This run uses the ASAP7 PDK with modified .lib files. The gates' delay, capacitance and power values were changed, so the results differ from those of the original ASAP7. The other PDK files (.lef, .gds, wire RC) are unchanged.

<file path="src/rtl/riot_arb_pkg.sv">
// Shared types and constants for the RIOT bus arbiter.
package riot_arb_pkg;

    localparam int         NUM_REQ    = 2;
    localparam logic [7:0] RDATA_NOOE = 8'hFF;  // read with no valid core data
    localparam logic [7:0] RDATA_WR   = 8'h00;  // returned on write completion

    typedef enum logic [1:0] {
        IDLE = 2'd0,
        ADDR = 2'd1,
        DATA = 2'd2,
        ACK  = 2'd3
    } arb_state_t;

endpackage

</file>
<file path="src/rtl/riot_arb_rr.sv">
// Two-input round-robin picker: a lone request wins, a tie goes to the
// requester that was not granted last.
module riot_arb_rr
    import riot_arb_pkg::*;
(
    input  logic [NUM_REQ-1:0] req,
    input  logic               last,
    output logic               winner,
    output logic               valid
);

    // Pure combinational pick; req[1] alone selects 1, req[0] alone selects 0
    always_comb begin
        valid  = |req;
        winner = req[1];
        if (req == 2'b11)
            winner = ~last;
    end

endmodule

</file>
<file path="src/rtl/riot_bus_arbiter.sv">
// Two-requester arbiter in front of the 6530 RIOT core.
// Each transaction walks IDLE -> ADDR -> DATA -> ACK, one phi2 cycle each.
// Optional feature macro: RIOT_ARB_LOCK_EN (locked back-to-back transfers).
module riot_bus_arbiter
    import riot_arb_pkg::*;
#(
    parameter logic [3:0] LOCK_MAX = 4'd15
) (
    input  logic               phi2,
    input  logic               rst,
    input  logic [NUM_REQ-1:0] req,
    input  logic [NUM_REQ-1:0] rq_we_n,
    input  logic [9:0]         rq_addr0,
    input  logic [9:0]         rq_addr1,
    input  logic [7:0]         rq_wdata0,
    input  logic [7:0]         rq_wdata1,
    output logic [NUM_REQ-1:0] ack,
    output logic [7:0]         rdata,
    output logic               gnt_id,
    output logic               m_cs,
    output logic               m_we_n,
    output logic [9:0]         m_A,
    output logic [7:0]         m_DI,
    input  logic [7:0]         m_DO,
`ifdef RIOT_ARB_LOCK_EN
    input  logic [NUM_REQ-1:0] lock,
`endif
    input  logic               m_OE
);

    arb_state_t state, state_nxt;
    logic       rr_last;     // last granted requester, reset to 1 so 0 wins first tie
    logic       rr_winner;
    logic       rr_valid;
    logic       lat_we_n;
    logic       sel;
    logic       load;
    logic       lock_go;     // ACK continues straight into ADDR for the same requester

    riot_arb_rr u_rr (
        .req    (req),
        .last   (rr_last),
        .winner (rr_winner),
        .valid  (rr_valid)
    );

`ifdef RIOT_ARB_LOCK_EN
    logic [3:0] lock_cnt;

    assign lock_go = (state == ACK) && lock[gnt_id] && req[gnt_id] &&
                     (lock_cnt != LOCK_MAX);

    // Count locked continuations; any return to IDLE (forced or not) clears it
    always_ff @(posedge phi2 or posedge rst) begin
        if (rst)
            lock_cnt <= 4'd0;
        else if (state == ACK)
            lock_cnt <= lock_go ? lock_cnt + 4'd1 : 4'd0;
    end
`else
    assign lock_go = 1'b0;

    // LOCK_MAX only matters with the lock feature; keep it elaborated here
    if (LOCK_MAX == 4'd0) begin : g_lock_max_unused
    end
`endif

    // A locked continuation re-latches the current owner; otherwise the picker decides
    assign sel  = (state == IDLE) ? rr_winner : gnt_id;
    assign load = ((state == IDLE) && rr_valid) || lock_go;

    // State register
    always_ff @(posedge phi2 or posedge rst) begin
        if (rst)
            state <= IDLE;
        else
            state <= state_nxt;
    end

    // Next-state logic; req is only looked at in IDLE (and ACK when locked)
    always_comb begin
        state_nxt = state;
        case (state)
            IDLE: if (rr_valid) state_nxt = ADDR;
            ADDR: state_nxt = DATA;
            DATA: state_nxt = ACK;
            ACK:  state_nxt = lock_go ? ADDR : IDLE;
            default: state_nxt = IDLE;
        endcase
    end

    // Grant latch and read-data capture; a dropped req cannot abort the transfer
    always_ff @(posedge phi2 or posedge rst) begin
        if (rst) begin
            gnt_id   <= 1'b0;
            rr_last  <= 1'b1;
            lat_we_n <= 1'b1;
            m_A      <= 10'd0;
            m_DI     <= 8'd0;
            rdata    <= 8'd0;
        end else begin
            if (load) begin
                gnt_id   <= sel;
                rr_last  <= sel;
                lat_we_n <= rq_we_n[sel];
                m_A      <= sel ? rq_addr1  : rq_addr0;
                m_DI     <= sel ? rq_wdata1 : rq_wdata0;
            end
            if (state == DATA)
                rdata <= !lat_we_n ? RDATA_WR : (m_OE ? m_DO : RDATA_NOOE);
        end
    end

    // Bus strobes and completion pulse decode straight from state
    always_comb begin
        m_cs   = (state == ADDR);
        m_we_n = (state == ADDR) ? lat_we_n : 1'b1;
        ack    = (state == ACK) ? {gnt_id, ~gnt_id} : 2'b00;
    end

endmodule

</file>
<file path="config.mk">
export PLATFORM = asap7
export DESIGN_NAME = riot_bus_arbiter
export DESIGN_NICKNAME = d
export VERILOG_FILES = /design/src/rtl/riot_arb_pkg.sv /design/src/rtl/riot_arb_rr.sv /design/src/rtl/riot_bus_arbiter.sv
export SDC_FILE = /design/constraint.sdc
export NUM_CORES = 1
export LEC_CHECK = 0
export ABC_AREA = 1
export BUFFER_PORTS_ARGS = -buffer_cell BUFx2_ASAP7_75t_R
export CAP_MARGIN = 5
export CORE_ASPECT_RATIO = 1.2
export CORE_MARGIN = 3
export CORE_UTILIZATION = 52
export CORNER = TC
export DETAILED_ROUTE_END_ITERATION = 12
export PLACE_DENSITY = 0.82
export SLEW_MARGIN = 20
export SYNTH_ARGS = -nofsm -noshare
export SYNTH_HDL_FRONTEND = slang
export SYNTH_SLANG_ARGS = --single-unit
export TC_NLDM_LIB_FILES = /design/modified/asap7sc7p5t_AO_RVT_TT_nldm_211120.lib /design/modified/asap7sc7p5t_INVBUF_RVT_TT_nldm_220122.lib /design/modified/asap7sc7p5t_OA_RVT_TT_nldm_211120.lib /design/modified/asap7sc7p5t_SIMPLE_RVT_TT_nldm_211120.lib /design/modified/asap7sc7p5t_SEQ_RVT_TT_nldm_220123.lib
</file>
<file path="constraint.sdc">
# times in ps, capacitances in fF
create_clock -name phi2 -period 174 [get_ports phi2]
set_clock_uncertainty 5 [all_clocks]
set_input_delay 34.8 -clock phi2 [delete_from_list [all_inputs] [get_ports phi2]]
set_output_delay 34.8 -clock phi2 [all_outputs]
set_load 1 [all_outputs]
</file>
<file path="asap7_excerpts/config.mk">
# From asap7/config.mk (excerpt)
# A value set with ?= is a default, which the design's own settings replace.
export DONT_USE_CELLS          = *x1p*_ASAP7* *xp*_ASAP7*
export DONT_USE_CELLS          += SDF* ICG*
export IO_PLACER_H             ?= M4
export IO_PLACER_V             ?= M5
export MIN_ROUTING_LAYER       ?= M2
export MIN_CLK_ROUTING_LAYER   ?= M4
export MAX_ROUTING_LAYER       ?= M7
</file>
<file path="asap7_excerpts/tech.lef">
# From asap7/lef/asap7_tech_1x_201209.lef (excerpt)
LAYER M2
  TYPE ROUTING ;
  DIRECTION HORIZONTAL ;
  WIDTH 0.018 ;
  PITCH 0.045 0.036 ;
END M2
LAYER M3
  TYPE ROUTING ;
  DIRECTION VERTICAL ;
  PITCH 0.036 ;
  WIDTH 0.018 ;
END M3
LAYER M4
  TYPE ROUTING ;
  DIRECTION HORIZONTAL ;
  PITCH 0.048 ;
  WIDTH 0.024 ;
END M4
LAYER M5
  TYPE ROUTING ;
  DIRECTION VERTICAL ;
  PITCH 0.048 ;
  WIDTH 0.024 ;
END M5
LAYER M6
  TYPE ROUTING ;
  DIRECTION HORIZONTAL ;
  PITCH 0.064 ;
  WIDTH 0.032 ;
END M6
LAYER M7
  TYPE ROUTING ;
  DIRECTION VERTICAL ;
  PITCH 0.064 ;
  WIDTH 0.032 ;
  TYPE ROUTING ;
  DIRECTION VERTICAL ;
END M7
# From asap7/lef/asap7sc7p5t_28_R_1x_220121a.lef (excerpt)
SITE asap7sc7p5t
  CLASS CORE ;
  SIZE 0.054 BY 0.270 ;
END asap7sc7p5t
</file>
<file path="asap7_excerpts/setRC.tcl">
# From asap7/setRC.tcl (excerpt)
# kohm/um and fF/um, for estimates until the routed wires are extracted.
set_layer_rc -layer M2 -resistance 4.62311E-02 -capacitance 1.84542E-01
set_layer_rc -layer M3 -resistance 3.63251E-02 -capacitance 1.53955E-01
set_layer_rc -layer M4 -resistance 2.03083E-02 -capacitance 1.89434E-01
set_layer_rc -layer M5 -resistance 1.93005E-02 -capacitance 1.71593E-01
set_layer_rc -layer M6 -resistance 1.18619E-02 -capacitance 1.76146E-01
set_layer_rc -layer M7 -resistance 1.25311E-02 -capacitance 1.47030E-01
set_wire_rc -signal -resistance 3.23151E-02 -capacitance 1.73323E-01
set_wire_rc -clock -resistance 5.13971E-02 -capacitance 1.44549E-01
</file>
<file path="asap7_excerpts/modified/cells.lib">
/* modified .lib (not the original values) */
/* An excerpt, not the whole library; the values are the modified ones that the flow read. It holds,
   for a selection of cell families, the type with the most total area after synthesis of the first
   run. Some cells of the worst setup path after synthesis of the first run are included. Delay
   tables are given for some arcs of that path, cut to the rows and columns near its slews and
   loads. Further tables are examples, with their first few index points only. Units and nominal
   conditions, the same in each file, are given once. Other cells, attributes and tables are
   omitted. */
/* /design/modified/asap7sc7p5t_AO_RVT_TT_nldm_211120.lib (modified) */
library (asap7sc7p5t_AO_RVT_TT_nldm_211120) {
  delay_model : table_lookup;
  capacitive_load_unit (1,ff);
  leakage_power_unit : "1pW";
  time_unit : "1ps";
  voltage_unit : "1V";
  input_threshold_pct_fall : 50;
  input_threshold_pct_rise : 50;
  nom_voltage : 0.7;
  output_threshold_pct_fall : 50;
  output_threshold_pct_rise : 50;
  slew_lower_threshold_pct_fall : 10;
  slew_lower_threshold_pct_rise : 10;
  slew_upper_threshold_pct_fall : 90;
  slew_upper_threshold_pct_rise : 90;
  lu_table_template (delay_template_7x7_x1) {
    variable_1 : input_net_transition;
    variable_2 : total_output_net_capacitance;
  }
  power_lut_template (power_template_7x7_x1) {
    variable_1 : input_transition_time;
    variable_2 : total_output_net_capacitance;
  }
  cell (AOI21x1_ASAP7_75t_R) {
    area : 0.11664;
    leakage_power () {
      value : 130.768;
    }
    pin (Y) {
      direction : output;
      function : "(!A1 * !B) + (!A2 * !B)";
      max_capacitance : 23.04;
      timing () {
        related_pin : "A2";
        timing_sense : negative_unate;
        timing_type : combinational;
        cell_rise (delay_template_7x7_x1) {
          index_1 ("5, 10");
          index_2 ("0.36, 0.72, 1.44");
          values ( \
            "4.76079, 5.53684, 7.06455", \
            "5.5107, 6.27734, 7.8239" \
          );
        }
        cell_fall (delay_template_7x7_x1) {
          index_1 ("10, 20");
          index_2 ("0.72, 1.44");
          values ( \
            "4.87326, 6.01517", \
            "5.92105, 7.21516" \
          );
        }
      }
      internal_power () {
        related_pin : "B";
        when : "(!A1 * !A2)";
        rise_power (power_template_7x7_x1) {
          index_1 ("5, 10");
          index_2 ("0.36, 0.72");
          values ( \
            "0.322144, 0.327157", \
            "0.314848, 0.321083" \
          );
        }
      }
    }
    pin (A1) {
      direction : input;
      capacitance : 1.21265;
    }
    pin (A2) {
      direction : input;
      capacitance : 1.04999;
    }
    pin (B) {
      direction : input;
      capacitance : 1.23646;
    }
  }
}
/* /design/modified/asap7sc7p5t_INVBUF_RVT_TT_nldm_220122.lib (modified) */
library (asap7sc7p5t_INVBUF_RVT_TT_nldm_211120) {
  lu_table_template (delay_template_7x7_x1) {
    variable_1 : input_net_transition;
    variable_2 : total_output_net_capacitance;
  }
  power_lut_template (power_template_7x7_x1) {
    variable_1 : input_transition_time;
    variable_2 : total_output_net_capacitance;
  }
  cell (BUFx12f_ASAP7_75t_R) {
    area : 0.26244;
    leakage_power () {
      value : 474.756;
    }
    pin (Y) {
      direction : output;
      function : "A";
      max_capacitance : 368.64;
      timing () {
        related_pin : "A";
        timing_sense : positive_unate;
        timing_type : combinational;
        cell_rise (delay_template_7x7_x1) {
          index_1 ("10, 20");
          index_2 ("5.76, 11.52, 23.04, 46.08");
          values ( \
            "15.4345, 17.7878, 21.8841, 29.4945", \
            "18.3765, 20.7185, 24.8178, 32.4056" \
          );
        }
      }
    }
    pin (A) {
      direction : input;
      capacitance : 2.64745;
    }
  }
  cell (INVx1_ASAP7_75t_R) {
    area : 0.04374;
    leakage_power () {
      value : 31.2069;
    }
    pin (Y) {
      direction : output;
      function : "!A";
      max_capacitance : 46.08;
      timing () {
        related_pin : "A";
        timing_sense : negative_unate;
        timing_type : combinational;
        cell_rise (delay_template_7x7_x1) {
          index_1 ("5, 10, 20");
          index_2 ("0.72, 1.44");
          values ( \
            "5.73293, 8.16824", \
            "7.22047, 9.6412", \
            "9.62236, 12.6729" \
          );
        }
      }
      internal_power () {
        related_pin : "A";
        rise_power (power_template_7x7_x1) {
          index_1 ("5, 10");
          index_2 ("0.72, 1.44, 2.88");
          values ( \
            "0.194522, 0.199611, 0.20305", \
            "0.185979, 0.190781, 0.192251" \
          );
        }
      }
    }
    pin (A) {
      direction : input;
      capacitance : 0.936091;
    }
  }
}
/* /design/modified/asap7sc7p5t_OA_RVT_TT_nldm_211120.lib (modified) */
library (asap7sc7p5t_OA_RVT_TT_nldm_211120) {
  lu_table_template (delay_template_7x7_x1) {
    variable_1 : input_net_transition;
    variable_2 : total_output_net_capacitance;
  }
  cell (OA21x2_ASAP7_75t_R) {
    area : 0.10206;
    leakage_power () {
      value : 131.588;
    }
    pin (Y) {
      direction : output;
      function : "(A1 * B) + (A2 * B)";
      max_capacitance : 92.16;
      timing () {
        related_pin : "A1";
        timing_sense : positive_unate;
        timing_type : combinational;
        cell_rise (delay_template_7x7_x1) {
          index_1 ("5, 10, 20");
          index_2 ("1.44, 2.88, 5.76");
          values ( \
            "18.09, 21.2529, 26.7426", \
            "19.3944, 22.5551, 28.0381", \
            "22.2334, 25.3462, 30.8387" \
          );
        }
      }
    }
    pin (A1) {
      direction : input;
      capacitance : 0.704449;
    }
    pin (A2) {
      direction : input;
      capacitance : 0.742812;
    }
    pin (B) {
      direction : input;
      capacitance : 0.727271;
    }
  }
}
/* /design/modified/asap7sc7p5t_SIMPLE_RVT_TT_nldm_211120.lib (modified) */
library (asap7sc7p5t_SIMPLE_RVT_TT_nldm_211120) {
  lu_table_template (delay_template_7x7_x1) {
    variable_1 : input_net_transition;
    variable_2 : total_output_net_capacitance;
  }
  cell (AND2x2_ASAP7_75t_R) {
    area : 0.08748;
    leakage_power () {
      value : 98.8588;
    }
    pin (Y) {
      direction : output;
      function : "(A * B)";
      max_capacitance : 92.16;
    }
    pin (A) {
      direction : input;
      capacitance : 0.739489;
    }
    pin (B) {
      direction : input;
      capacitance : 0.805273;
    }
  }
  cell (AND2x4_ASAP7_75t_R) {
    area : 0.1458;
    pin (Y) {
      direction : output;
      function : "(A * B)";
      max_capacitance : 184.32;
      timing () {
        related_pin : "B";
        timing_sense : positive_unate;
        timing_type : combinational;
        cell_fall (delay_template_7x7_x1) {
          index_1 ("10, 20");
          index_2 ("2.88, 5.76");
          values ( \
            "13.5681, 15.6526", \
            "16.038, 18.118" \
          );
        }
      }
    }
    pin (A) {
      direction : input;
      capacitance : 1.56491;
    }
    pin (B) {
      direction : input;
      capacitance : 1.50922;
    }
  }
  cell (NAND2x1_ASAP7_75t_R) {
    area : 0.08748;
    leakage_power () {
      value : 86.6737;
    }
    pin (Y) {
      direction : output;
      function : "(!A) + (!B)";
      max_capacitance : 46.08;
      timing () {
        related_pin : "A";
        timing_sense : negative_unate;
        timing_type : combinational;
        cell_rise (delay_template_7x7_x1) {
          index_1 ("5, 10");
          index_2 ("0.72, 1.44");
          values ( \
            "7.57528, 9.73915", \
            "8.82752, 11.0624" \
          );
        }
      }
    }
    pin (A) {
      direction : input;
      capacitance : 1.47537;
    }
    pin (B) {
      direction : input;
      capacitance : 1.47559;
    }
  }
  cell (NOR2x1_ASAP7_75t_R) {
    area : 0.08748;
    leakage_power () {
      value : 89.4485;
    }
    pin (Y) {
      direction : output;
      function : "(!A * !B)";
      max_capacitance : 46.08;
      timing () {
        related_pin : "A";
        timing_sense : negative_unate;
        timing_type : combinational;
        cell_rise (delay_template_7x7_x1) {
          index_1 ("5, 10");
          index_2 ("0.72, 1.44");
          values ( \
            "5.22283, 6.80169", \
            "6.06898, 7.66029" \
          );
        }
      }
    }
    pin (A) {
      direction : input;
      capacitance : 1.11151;
    }
    pin (B) {
      direction : input;
      capacitance : 1.12907;
    }
  }
  cell (TIEHIx1_ASAP7_75t_R) {
    area : 0.04374;
    leakage_power () {
      value : 1.06974;
    }
    pin (H) {
      direction : output;
      function : "1";
    }
  }
}
/* /design/modified/asap7sc7p5t_SEQ_RVT_TT_nldm_220123.lib (modified) */
library (asap7sc7p5t_SEQ_RVT_TT_nldm_220123) {
  lu_table_template (delay_template_7x7) {
    variable_1 : input_net_transition;
    variable_2 : total_output_net_capacitance;
  }
  power_lut_template (passive_power_template_7x1) {
    variable_1 : input_transition_time;
  }
  cell (DFFASRHQNx1_ASAP7_75t_R) {
    area : 0.37908;
    leakage_power () {
      value : 343.38;
    }
    pin (QN) {
      direction : output;
      function : "IQN";
      max_capacitance : 46.08;
      timing () {
        related_pin : "CLK";
        timing_sense : non_unate;
        timing_type : rising_edge;
        cell_fall (delay_template_7x7) {
          index_1 ("5, 10");
          index_2 ("0.72, 1.44, 2.88");
          values ( \
            "35.5751, 39.5304, 45.7069", \
            "36.7389, 40.7034, 46.8829" \
          );
        }
      }
    }
    pin (CLK) {
      direction : input;
      capacitance : 0.64343;
      internal_power () {
        when : "(!D * !RESETN * !SETN * !QN)";
        rise_power (passive_power_template_7x1) {
          index_1 ("5, 10, 20");
          values ( \
            "0.320417, 0.31693, 0.311074" \
          );
        }
      }
    }
    pin (D) {
      direction : input;
      capacitance : 0.780734;
    }
    pin (RESETN) {
      direction : input;
      capacitance : 1.02831;
    }
    pin (SETN) {
      direction : input;
      capacitance : 1.50044;
    }
    ff (IQN,IQNN) {
      clear : "!SETN";
      clocked_on : "CLK";
      next_state : "!D";
      preset : "!RESETN";
    }
  }
}
</file>
The following results are with the modified .lib, not the original.
Yosys cells after proc, flatten, opt, wreduce, memory -nomap -nowiden:

Index checks and enable logic that the tools add are counted.

* register bits after elaboration: 31
* output and inout port bits: 31
* input bits: 51
* word-level logic and storage cells: 30

* magnitude comparators: 1
* multiplexer cells: 12
* bitwise operators: 2
* reduce and logical (&&, ||, !) cells: 3
* equality and inequality tests: 5

Operators with widths (number)
* $mux 8: 3
* $mux 10: 1
* $pmux 2 s4: 1
* $eq 2x2->1 const B: 3
* $mux 1: 5
* $mux 2: 2
* $eq 2x1->1 const B: 1
* $logic_not 2->1: 1
* $lt 1x2->1 const B: 1
* $ne 2x2->1 const B: 1
* $not 1->1: 2
* $reduce_or 2->1: 1
* $logic_and 1x1->1: 1

Depth between registers and ports, before layout:

Gate-level depths: netlist of the first run.

* depth after elaboration: 5
* gate-level depth with buffers: 7
* mapped depth without buffers: 5

By module:

Synthesis of the first run repeated with hierarchy kept, for this count alone.

* cells, all modules: 196
* area total of the unflattened synthesis: 27.075 sq um

Modules (own cells, without submodules)
* riot_bus_arbiter: times used 1, seq. area each 11.751 sq um, area an instance 26.754 sq um, cells an instance 192
* riot_arb_rr: times used 1, seq. area each 0.000 sq um, area an instance 0.321 sq um, cells an instance 4

Least setup slack after synthesis of the first run:

Ideal clock, no wire load.

* kind: register -> register
* from: reg state[0]
* to: reg m_A[5]
* slack: 20.3 ps
* library setup time: 12.7 ps
* arrival: 136.0 ps
* path buffers: 3
* period minus slack after synthesis: 153.7 ps
* stages on the path, launching flop included: 8
* required time: 156.3 ps
* cell sequence: DFFASRHQNx1 BUFx6f AND2x4 AOI21x1 BUFx12f BUFx12f AOI21x1 AOI21x1

* longest elaborated chain between the ends: 3
* elaborated cells between the ends (all ways): 4
* classes of those cells: mux: 2; reduce/logical: 2

Ends and longest elaborated chain
* from (decl): line riot_bus_arbiter.sv:31 `arb_state_t state, state_nxt;`
* from (signal assigned): line riot_bus_arbiter.sv:77 `state <= state_nxt;`
* $logic_not 2->1 *: line riot_bus_arbiter.sv:69, riot_bus_arbiter.sv:70
* $mux 1: line riot_bus_arbiter.sv:69 `assign sel = (state == IDLE) ? rr_winner : gnt_id;`
* $mux 10: line riot_bus_arbiter.sv:106 `m_A <= sel ? rq_addr1 : rq_addr0;`
* to (signal assigned): line riot_bus_arbiter.sv:106
* to (decl): line riot_bus_arbiter.sv:22 `output logic [9:0] m_A,`

Every way passes the cells marked *; elsewhere a longest branch is shown, timed or not.
A chain may end at the register's enable or synchronous reset.

Worst setup path in the final report of the first run:

* from: reg state[0]
* to: out ack[0]

* longest elaborated chain between the ends: 2

Ends and longest elaborated chain
* $eq 2x2->1: line riot_bus_arbiter.sv:118 `ack = (state == ACK) ? {gnt_id, ~gnt_id} : 2'b00;`
* $mux 2: line riot_bus_arbiter.sv:118
* to (decl): line riot_bus_arbiter.sv:17 `output logic [NUM_REQ-1:0] ack,`

No other way between the ends.

The excerpt's cells in the synthesized netlist of the first run:

Cells by type
* DFFASRHQNx1: number 31, area of all instances 11.751 sq um
* AOI21x1: number 42, area of all instances 4.899 sq um
* INVx1: number 60, area of all instances 2.624 sq um
* AND2x2: number 20, area of all instances 1.750 sq um
* NAND2x1: number 11, area of all instances 0.962 sq um
* BUFx12f: number 2, area of all instances 0.525 sq um
* NOR2x1: number 3, area of all instances 0.262 sq um
* AND2x4: number 1, area of all instances 0.146 sq um
* OA21x2: number 1, area of all instances 0.102 sq um
* TIEHIx1: number 1, area of all instances 0.044 sq um
* types not in the excerpt (10): number 45, area of all instances 7.115 sq um
* all cells: number 217, area of all instances 30.181 sq um

Slew, load and delay along the worst setup path after synthesis of the first run:

Ideal clock, no wire load.

* kind: register -> register
* clock arrival at the launching flip-flop: 0.0 ps

Arc by arc
* DFFASRHQNx1: timing arc CLK -> QN, transitions rise -> fall, input transition 0.0 ps, fanout 1, load capacitance 1.36 fF, arc delay 37.9 ps, arrival at the output 37.9 ps
* BUFx6f: timing arc A -> Y, transitions fall -> fall, input transition 18.4 ps, fanout 7, load capacitance 7.79 fF, arc delay 22.1 ps, arrival at the output 60.0 ps
* AND2x4: timing arc B -> Y, transitions fall -> fall, input transition 12.4 ps, fanout 4, load capacitance 5.28 fF, arc delay 15.9 ps, arrival at the output 75.9 ps
* AOI21x1: timing arc A1 -> Y, transitions fall -> rise, input transition 9.7 ps, fanout 1, load capacitance 2.65 fF, arc delay 10.1 ps, arrival at the output 86.0 ps
* BUFx12f: timing arc A -> Y, transitions rise -> rise, input transition 16.1 ps, fanout 10, load capacitance 12.10 fF, arc delay 19.8 ps, arrival at the output 105.8 ps
* BUFx12f: timing arc A -> Y, transitions rise -> rise, input transition 13.2 ps, fanout 10, load capacitance 10.50 fF, arc delay 18.3 ps, arrival at the output 124.1 ps
* AOI21x1: timing arc A2 -> Y, transitions rise -> fall, input transition 12.0 ps, fanout 1, load capacitance 1.05 fF, arc delay 5.6 ps, arrival at the output 129.7 ps
* AOI21x1: timing arc A2 -> Y, transitions fall -> rise, input transition 9.2 ps, fanout 1, load capacitance 0.78 fF, arc delay 6.3 ps, arrival at the output 136.0 ps

* arrival: 136.0 ps
* required time: 156.3 ps
* slack: 20.3 ps

The following results are with the modified .lib, not the original.
==> Implementation_results.wiki, run 1 <==
{| class="wikitable"
! Metric !! Value
|-
| Via count || between 2,000 and 3,000
|-
| Ports placed on the boundary || 82
|-
| Maximum root-to-sink buffer count || 2
|-
| Share of total power in sequential cells || 23.8%
|-
| Arithmetic-cell share of the synthesized area counting full adders, half adders and majority gates || 0%
|-
| Wire length of the first global-routing pass || 1290 um
|-
| Seq cells post-synth || 31
|-
| M3 Routed Length || 411 um
|-
| Worst Path Required || 134 ps
|-
| Maximum fanout count along the critical path || 3
|-
| Part of the cycle the worst path needs || 116%
|-
| Buf+Inv Stages, Crit Path || 3
|-
| Cell variety after synth || 20
|-
| Static leakage power || around 25 nW
|-
| Total of warnings raised by yosys || 1
|-
| Clock power frac || 10.9%
|-
| Largest stage delay, worst path || 49 ps
|-
| Cell type of the slowest stage on the worst timing path || DFFASRHQNx1
|-
| Clk sinks || 31
|-
| Die area || 186 um^2
|-
| Overall track demand over capacity in global routing || 5.51%
|-
| Crit start category || register
|-
| Simple-gate share of the synthesized area || 11.4%
|-
| DRC errors left || 0
|-
| Clock latency of the later-clocked register in the worst-skew pair || 52 ps
|-
| Sw frac || 35.0%
|-
| Die span in y || 14.3 um
|-
| Hold WC Path Type || in2reg
|-
| Leading post-synthesis cells by cell area || DFFASRHQNx1 (39%), AOI21x1 (16%), AO211x2 (15%)
|-
| Sort of element at the end of the critical path || output port
|-
| Power density of the placed cells || slightly below 50,000 nW/um^2
|-
| Placed cell count || 390
|-
| Die Width || 13.0 um
|-
| Slack of the critical path || -27.5 ps
|-
| Core occupancy in the finished layout || 81.9%
|-
| Fraction of layout cells with a size suffix above 1 || 53.4%
|-
| Number of rows created at floorplan || 30
|-
| Remaining antenna violation count after routing || 0
|-
| Detailed-routing wirelength on M2 || 265 um
|-
| Post-synthesis average cell area || 0.139 um^2
|-
| Highest attainable clock frequency || 4.96 GHz
|-
| Max-capacitance violation count || 0
|-
| Async set or reset register ratio after synthesis || 100%
|-
| Post-layout net count || about 450
|-
| Post-Synthesis Cells || 217
|-
| Most common cell in the netlist || INVx1
|-
| Cell taking the most area after synthesis || DFFASRHQNx1
|-
| Input/output buffers || around 80
|-
| Unrepaired setup endpoints after global routing || true
|-
| Initial drt markers || 15
|-
| Final min period || 202 ps
|-
| Largest family of logic cells by synthesized area || compound AO/OA/AOI/OAI gates
|-
| Cell at the root of the clock tree || BUFx2
|-
| Maximum number of pins on one net before global-route repair || 20
|-
| Routed wirelength normalized by instance count || 1.94 um
|-
| Wire length on M4 || 139 um
|-
| Commonest cells in the netlist || INVx1 (60), AOI21x1 (42), DFFASRHQNx1 (31)
|-
| Primary flip-flop cell chosen by synthesis mapping || DFFASRHQNx1
|-
| Number of diodes added for antenna fixing || 0
|-
| Clock slew at the register clock pins of the worst setup and hold paths || roughly 37 ps
|-
| GP Congestion || 0.523
|-
| Data arrival time of the critical path || 162 ps
|-
| CTS buffer count || 5
|-
| Final count of hold timing violations || 0
|-
| Total grt overflow || 0
|-
| Headroom to the max-slew limit || 78.2%
|-
| Gate family responsible for the most delay along the worst path || flip-flops
|-
| Maximum level of the CTS H-tree || 2
|-
| Vias in the first global route || about 2,500
|-
| Final Total Pwr || 2.20 mW
|-
| TritonCTS clock tree || built
|-
| Fraction of synthesized cell area in xor and xnor cells || 0%
|-
| Result of the run || finished with violations
|-
| Sum of negative setup slack || -448 ps
|-
| Final count of pins violating max slew || 0
|-
| Number of detailed-route iterations in the first pass || 2
|-
| Core Area || 56.0 um^2
|-
| Internal power contribution || roughly 1.4 mW
|-
| Seq/Total Area, Yosys || 38.9%
|-
| Non-filler cells, final || approximately 460
|-
| Classification of the worst setup path || reg2out
|-
| Cells traversed along the worst timing path || BUFx6f, INVx3, AND3x1, BUFx3
|-
| Area Overhead vs Synth || 51.9%
|-
| Vias per Instance || around 5.6
|-
| Pin slew with the least headroom to its limit || 69.7 ps
|-
| Starting density of the core || 53.9%
|-
| Fraction of power consumed by combinational cells || roughly 65%
|-
| Net switching power of the design || around 770 uW
|-
| IR Drop Worst-Case VDD || around 13 mV
|-
| Compound-cell area share of the yosys netlist || 35.6%
|-
| Failing checks || setup timing
|-
| Post-Syn Area || around 30 um^2
|-
| Half-perimeter wire length of the detailed placement result || 643 um
|-
| Routed WL || roughly 890 um
|-
| Synth top area share || 38.9%
|-
| Total of endpoints with negative setup slack in the final report || 32
|}
[logic make-up (layout without fill, tap and decap cells)]
logic type	Yosys count	after routing
AOI/OAI and AO/OA	73	73
buffers and inverters	74	228
DFF	31	31
other	1	31
and+or+nand+nor	38	38
[worst reg2reg max path, stage delays in order (launching register included)]
cell         delay, ps
DFFASRHQNx1         48
BUFx6f              20
BUFx3               16
BUFx4f              15
BUFx6f              15
AOI21x1              6
AOI21x1             18
BUFx6f              24
AOI21x1              7
AOI21x1              7
[timing repair]
action / in CTS / in global routing
pin swaps: 7 / 3
hold endpoints to repair: 21 / 6
cloned: 0 / 4
setup buffers: 9 / 6
gates resized for setup: 11 / 19
hold buffers: 38 / 6
endpoints found under the setup margin: 5 / 30
[flip-flops by register name, indices dropped and copies added (netlist names)]
| signal | count |
|---|---|
| rdata | 8 |
| rr_last | 1 |
| m_DI | 8 |
| lat_we_n | 1 |
| gnt_id | 1 |
| state | 2 |
| m_A | 10 |
[worst paths after layout]
kind	slack, ps	depth (start not counted)	end	start
max reg2reg	-19	9	m_DI[1]$_DFFE_PP0P_	state[0]$_DFFE_PP0P_
min reg2reg	40	2	rdata[1]$_DFFE_PP0P_	rdata[1]$_DFFE_PP0P_
min	2	4	rdata[7]$_DFFE_PP0P_	m_DO[7]
max	-28	4	ack[0]	state[0]$_DFFE_PP0P_
max in group asynchronous	116	3	lat_we_n$_DFFE_PP1P_	rst
min in group asynchronous	6	3	m_A[0]$_DFFE_PP0P_	rst
[layer usage]
layer / share of wire (%) / GRT usage, % / vias to the layer above
M5: 8.6 / 3.71 / 0
M2: 30 / 9.58 / 1345
M6: 0 / 0 / 0
M4: 16 / 4.03 / 44
M1: - / - / 1012
M7: 0 / 0 / -
M3: 46 / 10.0 / 186
[layout make-up]
type / instances / area [um^2]
Clock inverter: 1 / 0.0583
Sequential cell: 31 / 11.8
Inverter: 61 / 2.73
Clock buffer: 7 / 0.831
Tap cell: 60 / 1.75
Multi-Input combinational cell: 111 / 14.3
Fill cell: 244 / 10.1
Tie cell: 31 / 1.36
Timing Repair Buffer: 159 / 13.1
[cells in the final DEF, fill, tap and decap left out, drive strengths merged]
cell and n:
AOI21 42, AO22 8, OA21 1, AND2 21, AND3 2, AO21 3
BUF 166, NAND2 12, NOR2 3, TIEHI 31, AO211 19, INV 62
DFFASRHQN 31
[power groups by stage]
stage | clock network (mW) | registers, mW | logic [mW]
2_1_floorplan | 0 | 0.526 | 0.893
3_3_place_gp | 0 | 0.533 | 1.12
3_5_place_dp | 0 | 0.532 | 1.14
4_1_cts | 0.240 | 0.521 | 1.27
5_1_grt | 0.247 | 0.529 | 1.49
6_report | 0.239 | 0.523 | 1.44
[metrics by stage]
step / setup WS, ps / instance area, um^2 / hold WS (ps)
floorplan: 3.89 / 31.5 / 32.5
global placement: 12.5 / 39.2 / 41.7
detailed placement: 11.3 / 39.2 / 41.8
CTS: -28.3 / 44.0 / 0.127
global route: -35.2 / 45.8 / -0.205
finish: -27.5 / 45.8 / 2.01
No activity file was read; power rests on OpenSTA's default activity.
==> run 2, diff against run 1 <==
--- a/config.mk
+++ b/config.mk
@@ -6,14 +6,15 @@
 export NUM_CORES = 1
 export LEC_CHECK = 0
 export ABC_AREA = 1
-export BUFFER_PORTS_ARGS = -buffer_cell BUFx2_ASAP7_75t_R
 export CAP_MARGIN = 5
 export CORE_ASPECT_RATIO = 1.2
 export CORE_MARGIN = 3
-export CORE_UTILIZATION = 52
+export CORE_UTILIZATION = 60
 export CORNER = TC
+export CTS_CLUSTER_SIZE = 28
 export DETAILED_ROUTE_END_ITERATION = 12
-export PLACE_DENSITY = 0.82
+export DONT_BUFFER_PORTS = 1
+export PLACE_DENSITY = 0.78
 export SLEW_MARGIN = 20
 export SYNTH_ARGS = -nofsm -noshare
 export SYNTH_HDL_FRONTEND = slang
The following results are with the modified .lib, not the original.
==> run 2 against run 1 <==
The run still ends with setup timing unresolved. Global-route usage up 0.099 points. Sequential cell count unchanged. Sequential power about the same. Combinational power down 22%. Register-to-register slack better by 22 ps. Worst hold slack better by 1.0 ps. Wire length down 3.7%. Fmax up 6.4%. Cell count down 14%. Utilization up 5.1 points.
==> Implementation_results.wiki, run 2 (same netlist as run 1, synthesis figures left out) <==
{| class="wikitable"
! Metric !! Value
|-
| Result of the run || finished with violations
|-
| Failing checks || setup timing
|-
| Register ranked first by flip-flop count || m_A
|-
| Vias per Instance || just under 6
|-
| Final count of hold timing violations || 0
|-
| Unrepaired setup endpoints after global routing || true
|-
| DRC errors left || 0
|-
| Die area || 172 um^2
|-
| Ports placed on the boundary || 82
|-
| Via count || 2,372
|-
| Wire length of the first global-routing pass || around 1200 um
|-
| Routed WL || ~860 um
|-
| Flip-flop count of the largest register, all copies and words added || 10
|-
| Most common cell after layout, fill and taps aside || BUFx2
|-
| Crit start category || register
|-
| Number of rows created at floorplan || 27
|-
| Final Total Pwr || about 1.8 mW
|-
| Worst Path Required || 134 ps
|-
| CTS buffer count || 5
|-
| Static leakage power || 22.1 nW
|-
| Number of detailed-route iterations in the first pass || 4
|-
| Hold WC Path Type || in2reg
|-
| Total grt overflow || 0
|-
| Sort of element at the end of the critical path || output port
|-
| Overall track demand over capacity in global routing || under 10%
|-
| Half-perimeter wire length of the detailed placement result || 593 um
|-
| Maximum level of the CTS H-tree || 2
|-
| Fin area || 40.7 um^2
|-
| Part of the cycle the worst path needs || 109%
|-
| Die span in y || 13.8 um
|-
| Data arrival time of the critical path || 150 ps
|-
| Maximum number of pins on one net before global-route repair || 20
|-
| Area Overhead vs Synth || 35.0%
|-
| Input/output buffers || 0
|-
| Total of endpoints with negative setup slack in the final report || 4
|-
| Number of fillers in the final layout || ~180
|-
| Leading registers by flop count || m_A x10, m_DI x8, rdata x8
|-
| Highest attainable clock frequency || 5.28 GHz
|-
| Wire length on M4 || 141 um
|-
| Clk sinks || 31
|-
| Worst hold slack after final layout || 3.02 ps
|-
| Headroom to the max-slew limit || 78.5%
|-
| Clock slew at the register clock pins of the worst setup and hold paths || ~33 ps
|-
| Post-layout net count || around 400
|-
| Vias in the first global route || 2,267
|-
| Final count of pins violating max slew || 0
|-
| Classification of the worst setup path || reg2out
|-
| Starting density of the core || 64.4%
|-
| Power density of the placed cells || 45,200 nW/um^2
|-
| Core Area || roughly 47 um^2
|-
| Hold-critical path depth || 4
|-
| Die Width || approximately 12 um
|-
| Number of diodes added for antenna fixing || 0
|-
| Maximum fanout count along the critical path || 3
|-
| Cell at the root of the clock tree || BUFx2
|-
| Fraction of layout cells with a size suffix above 1 || 45.1%
|-
| IR Drop Worst-Case VDD || 11.4 mV
|-
| Maximum root-to-sink buffer count || 2
|-
| Cell Area, Placed || 32.9 um^2
|-
| Commonest non-fill, non-tap cells in the layout || BUFx2 (84), INVx1 (58), AOI21x1 (42)
|-
| Logic depth of the worst register-to-register path || 6
|-
| Sum of negative setup slack || -46.7 ps
|-
| GP Congestion || 0.515
|-
| TritonCTS clock tree || built
|-
| Pin slew with the least headroom to its limit || 68.9 ps
|-
| M3 Routed Length || just over 400 um
|-
| Max-capacitance violation count || 0
|-
| Slack of the critical path || -15.5 ps
|-
| Detailed-routing wirelength on M2 || 232 um
|-
| Remaining antenna violation count after routing || 0
|-
| Clock latency of the later-clocked register in the worst-skew pair || around 49 ps
|-
| Final min period || 189 ps
|-
| Routed wirelength normalized by instance count || 2.16 um
|-
| Initial drt markers || 76
|}
==> run 2: cell type report <==
class | instances | area, um^2 | area share [%]
Timing Repair Buffer | 102 | 8.35 | 20.5
Inverter | 61 | 2.73 | 6.69
Multi-Input combinational cell | 111 | 14.2 | 34.9
Tie cell | 31 | 1.36 | 3.33
Tap cell | 54 | 1.57 | 3.87
Clock buffer | 8 | 0.758 | 1.86
Sequential cell | 31 | 11.8 | 28.8
==> run 2: worst paths after layout <==
kind | from | slack [ps] | endpoint
max | state[0]$_DFFE_PP0P_ | -15 | ack[0]
min reg2reg | m_A[9]$_DFFE_PP0P_ | 41 | m_A[9]$_DFFE_PP0P_
max in group asynchronous | rst | 112 | lat_we_n$_DFFE_PP1P_
max reg2reg | state[1]$_DFFE_PP0P_ | 2 | m_A[5]$_DFFE_PP0P_
min in group asynchronous | rst | 9 | m_A[4]$_DFFE_PP0P_
min | rq_wdata0[6] | 3 | m_DI[6]$_DFFE_PP0P_
==> run 2: critical path, stage by stage, from the launching register on <==
cell	delay [ps]
DFFASRHQNx1	52
BUFx6f	22
INVx3	6
AND3x1	19
==> run 2: what timing repair did <==
item	in CTS	in global routing
gates cloned	0	2
resized for setup	7	6
setup buffers	2	7
hold buffers	67	12
pin swaps	10	2
endpoints found under the setup margin	4	23
hold endpoints to repair	56	12
==> run 2: through the flow <==
| stage | std cells | worst slack (ps) | utilization, % |
|---|---|---|---|
| final | 398 | -15.5 | 87.0 |
| after global routing | 398 | -20.8 | 87.0 |
| after CTS | 377 | -16.6 | 83.0 |
| after detailed placement | 300 | 12.4 | 70.2 |
| after global placement | 300 | 14.0 | 70.2 |
| after floorplan | 247 | 3.89 | - |
==> run 2: routing by layer <==
| layer | share of wire (%) | track usage [%] |
|---|---|---|
| M2 | 27 | 8.87 |
| M6 | 0 | 0 |
| M3 | 47 | 10.2 |
| M7 | 0 | 0 |
| M4 | 16 | 4.98 |
| M5 | 9.0 | 3.87 |
==> run 2: power breakdown <==
group / internal, mW / switching, mW / total (mW)
clock: 0.116 / 0.0900 / 0.206
sequential: 0.446 / 0.0752 / 0.522
combinational: 0.581 / 0.535 / 1.12
==> run 3, diff against run 2 <==
--- a/config.mk
+++ b/config.mk
@@ -14,7 +14,8 @@
 export CTS_CLUSTER_SIZE = 28
 export DETAILED_ROUTE_END_ITERATION = 12
 export DONT_BUFFER_PORTS = 1
-export PLACE_DENSITY = 0.78
+export PLACE_DENSITY = 0.84
+export SETUP_SLACK_MARGIN = 20.0
 export SLEW_MARGIN = 20
 export SYNTH_ARGS = -nofsm -noshare
 export SYNTH_HDL_FRONTEND = slang
The following results are with the modified .lib, not the original.
==> run 3 against run 2 <==
The run still ends with setup timing unresolved. Sequential share of layout area fell by 1.2 points. Sequential cell count did not move. Clock power fell by 27%. Via count rose by 9.1%. Cell count rose by 1.5%. Utilization rose by 3.7 points. Combinational power rose by 24%. Critical path depth did not move. Die area did not move. Critical endpoint is now ack[1]. Largest power group unchanged.
==> Implementation_results.wiki, run 3 (same netlist as run 1, synthesis figures left out) <==
{| class="wikitable"
! Metric !! Value
|-
| Result of the run || finished with violations
|-
| Failing checks || setup timing
|-
| Static leakage power || 23.8 nW
|-
| Wire length on M4 || between 150 and 200 um
|-
| Largest stage delay, worst path || 49 ps
|-
| Cell at the root of the clock tree || BUFx2
|-
| Hold WC Path Type || in2reg
|-
| Placed cell count || 302
|-
| Fraction of layout cells with a size suffix above 1 || 46.3%
|-
| Slack of the critical path || -12.3 ps
|-
| Final min period || 186 ps
|-
| Reg-to-reg endpoint || m_DI[1]$_DFFE_PP0P_
|-
| Post-layout net count || 402
|-
| Leading registers by flop count || m_A x10, m_DI x8, rdata x8
|-
| Maximum number of pins on one net before global-route repair || 13
|-
| Gate family responsible for the most delay along the worst path || flip-flops
|-
| Via count || 2,587
|-
| Clock latency of the later-clocked register in the worst-skew pair || approximately 50 ps
|-
| Classification of the worst setup path || reg2out
|-
| Most common cell after layout, fill and taps aside || BUFx2
|-
| Number of diodes added for antenna fixing || 0
|-
| Total of endpoints with negative setup slack in the final report || 24
|-
| Buf+Inv Stages, Crit Path || 2
|-
| Maximum root-to-sink buffer count || 2
|-
| Core Area || 46.8 um^2
|-
| Die span in y || 13.8 um
|-
| CTS buffer count || 5
|-
| Remaining antenna violation count after routing || 0
|-
| Vias per Instance || 6.40
|-
| M3 Routed Length || 520 um
|-
| Register-to-Register Setup Slack || -7 ps
|-
| Highest attainable clock frequency || around 5.4 GHz
|-
| Register ranked first by flip-flop count || m_A
|-
| Launch instance of the worst register-to-register path || state[1]$_DFFE_PP0P_
|-
| Max-capacitance violation count || 0
|-
| Place WS || 10.8 ps
|-
| Routed WL || 1020 um
|-
| Data arrival time of the critical path || 146 ps
|-
| Ports placed on the boundary || 82
|-
| Headroom to the max-slew limit || between 80% and 90%
|-
| Flip-flop count of the largest register, all copies and words added || 10
|-
| Starting density of the core || between 60% and 70%
|-
| Commonest non-fill, non-tap cells in the layout || BUFx2 (74), INVx1 (57), AOI21x1 (42)
|-
| Initial drt markers || a little under 80
|-
| Total grt overflow || 0
|-
| Crit start category || register
|-
| End point of the critical path || ack[1]
|-
| Launching element of the worst setup path || state[0]$_DFFE_PP0P_
|-
| Die area || 172 um^2
|-
| Maximum level of the CTS H-tree || 2
|-
| Die Width || around 12 um
|-
| Final Total Pwr || 2.07 mW
|-
| Pin slew with the least headroom to its limit || 61.7 ps
|-
| Number of detailed-route iterations in the first pass || 4
|-
| Worst Path Required || 134 ps
|-
| Area Overhead vs Synth || 40.7%
|-
| Final count of hold timing violations || 0
|-
| Vias in the first global route || roughly 2,500
|-
| Cell type of the slowest stage on the worst timing path || DFFASRHQNx1
|-
| Power density of the placed cells || 48,600 nW/um^2
|-
| Number of rows created at floorplan || 27
|-
| Detailed-routing wirelength on M2 || 243 um
|-
| Input/output buffers || 0
|-
| Cells traversed along the worst timing path || BUFx6f, INVx3, AND3x1
|-
| DRC errors left || 0
|-
| Part of the cycle the worst path needs || 107%
|-
| Unrepaired setup endpoints after global routing || true
|-
| TritonCTS clock tree || built
|-
| Maximum fanout count along the critical path || 3
|-
| Clk sinks || 31
|-
| GP Congestion || 0.516
|-
| IR Drop Worst-Case VDD || 14.3 mV
|-
| Final count of pins violating max slew || 0
|-
| Critical Path Stages || 3
|-
| Overall track demand over capacity in global routing || 6.63%
|-
| Logic depth of the worst register-to-register path || 6
|-
| Wire length of the first global-routing pass || 1400 um
|-
| Half-perimeter wire length of the detailed placement result || 629 um
|-
| Routed wirelength normalized by instance count || around 2.5 um
|-
| Non-filler cells, final || 404
|-
| Clock slew at the register clock pins of the worst setup and hold paths || between 30 and 40 ps
|-
| Sort of element at the end of the critical path || output port
|}
run 3: worst min path at each step:
stage | startpoint | endpoint | slack, ps | cells past startpoint
4_1_cts | m_DO[5] | rdata[5]$_DFFE_PP0P_ | 3 | 4
2_1_floorplan | rq_wdata1[3] | m_DI[3]$_DFFE_PP0P_ | 32 | 2
3_3_place_gp | rq_wdata1[7] | m_DI[7]$_DFFE_PP0P_ | 33 | 2
6_report | rq_addr0[2] | m_A[2]$_DFFE_PP0P_ | 3 | 4
5_1_grt | rq_addr0[2] | m_A[2]$_DFFE_PP0P_ | 1 | 4
3_5_place_dp | rq_addr1[8] | m_A[8]$_DFFE_PP0P_ | 33 | 2
run 3: per-layer routing:
metal / global-route usage (%) / up-vias / share of wire, %
M4: 5.08 / 64 / 18
M3: 13.2 / 263 / 51
M2: 10.7 / 1347 / 24
M6: 0 / 0 / 0
M7: 0 / - / 0
M5: 3.55 / 0 / 7.3
M1: - / 913 / -
run 3: repair_timing:
action	CTS	global route
hold buffers	69	0
hold endpoints to repair	39	0
setup buffers	8	14
resized for setup	33	1
pin swaps	4	4
endpoints found under the setup margin	34	49
cloned	4	1
run 3: stage by stage:
step / util, % / setup TNS [ps] / hold slack, ps / area (um^2)
finish: 90.7 / -110 / 2.57 / 42.5
global route: 90.7 / -156 / 1.29 / 42.5
CTS: 87.8 / -30.6 / 2.95 / 41.1
detailed placement: 70.6 / 0 / 32.9 / 33.1
global placement: 70.6 / 0 / 32.7 / 33.1
floorplan: - / 0 / 32.5 / 31.5
run 3: area by class of cell:
type                    count  area [um^2]
clock buffers               6        0.467
fillers                   155         4.37
inverters                  61         2.74
multi-input cells         112         15.1
flip-flops and latches     31         11.8
well taps                  54         1.57
tie cells                  31         1.36
repair buffers            109         9.43
run 3: power breakdown:
group          total, mW  internal [mW]  switching [mW]
logic               1.39          0.771           0.619
clock network      0.151         0.0664          0.0849
registers          0.523          0.447          0.0769
run 3: worst min-delay path: stages:
cell and delay [ps]:
BUFx2 14, INVx1 6, AO211x2 12, AOI21x1 4
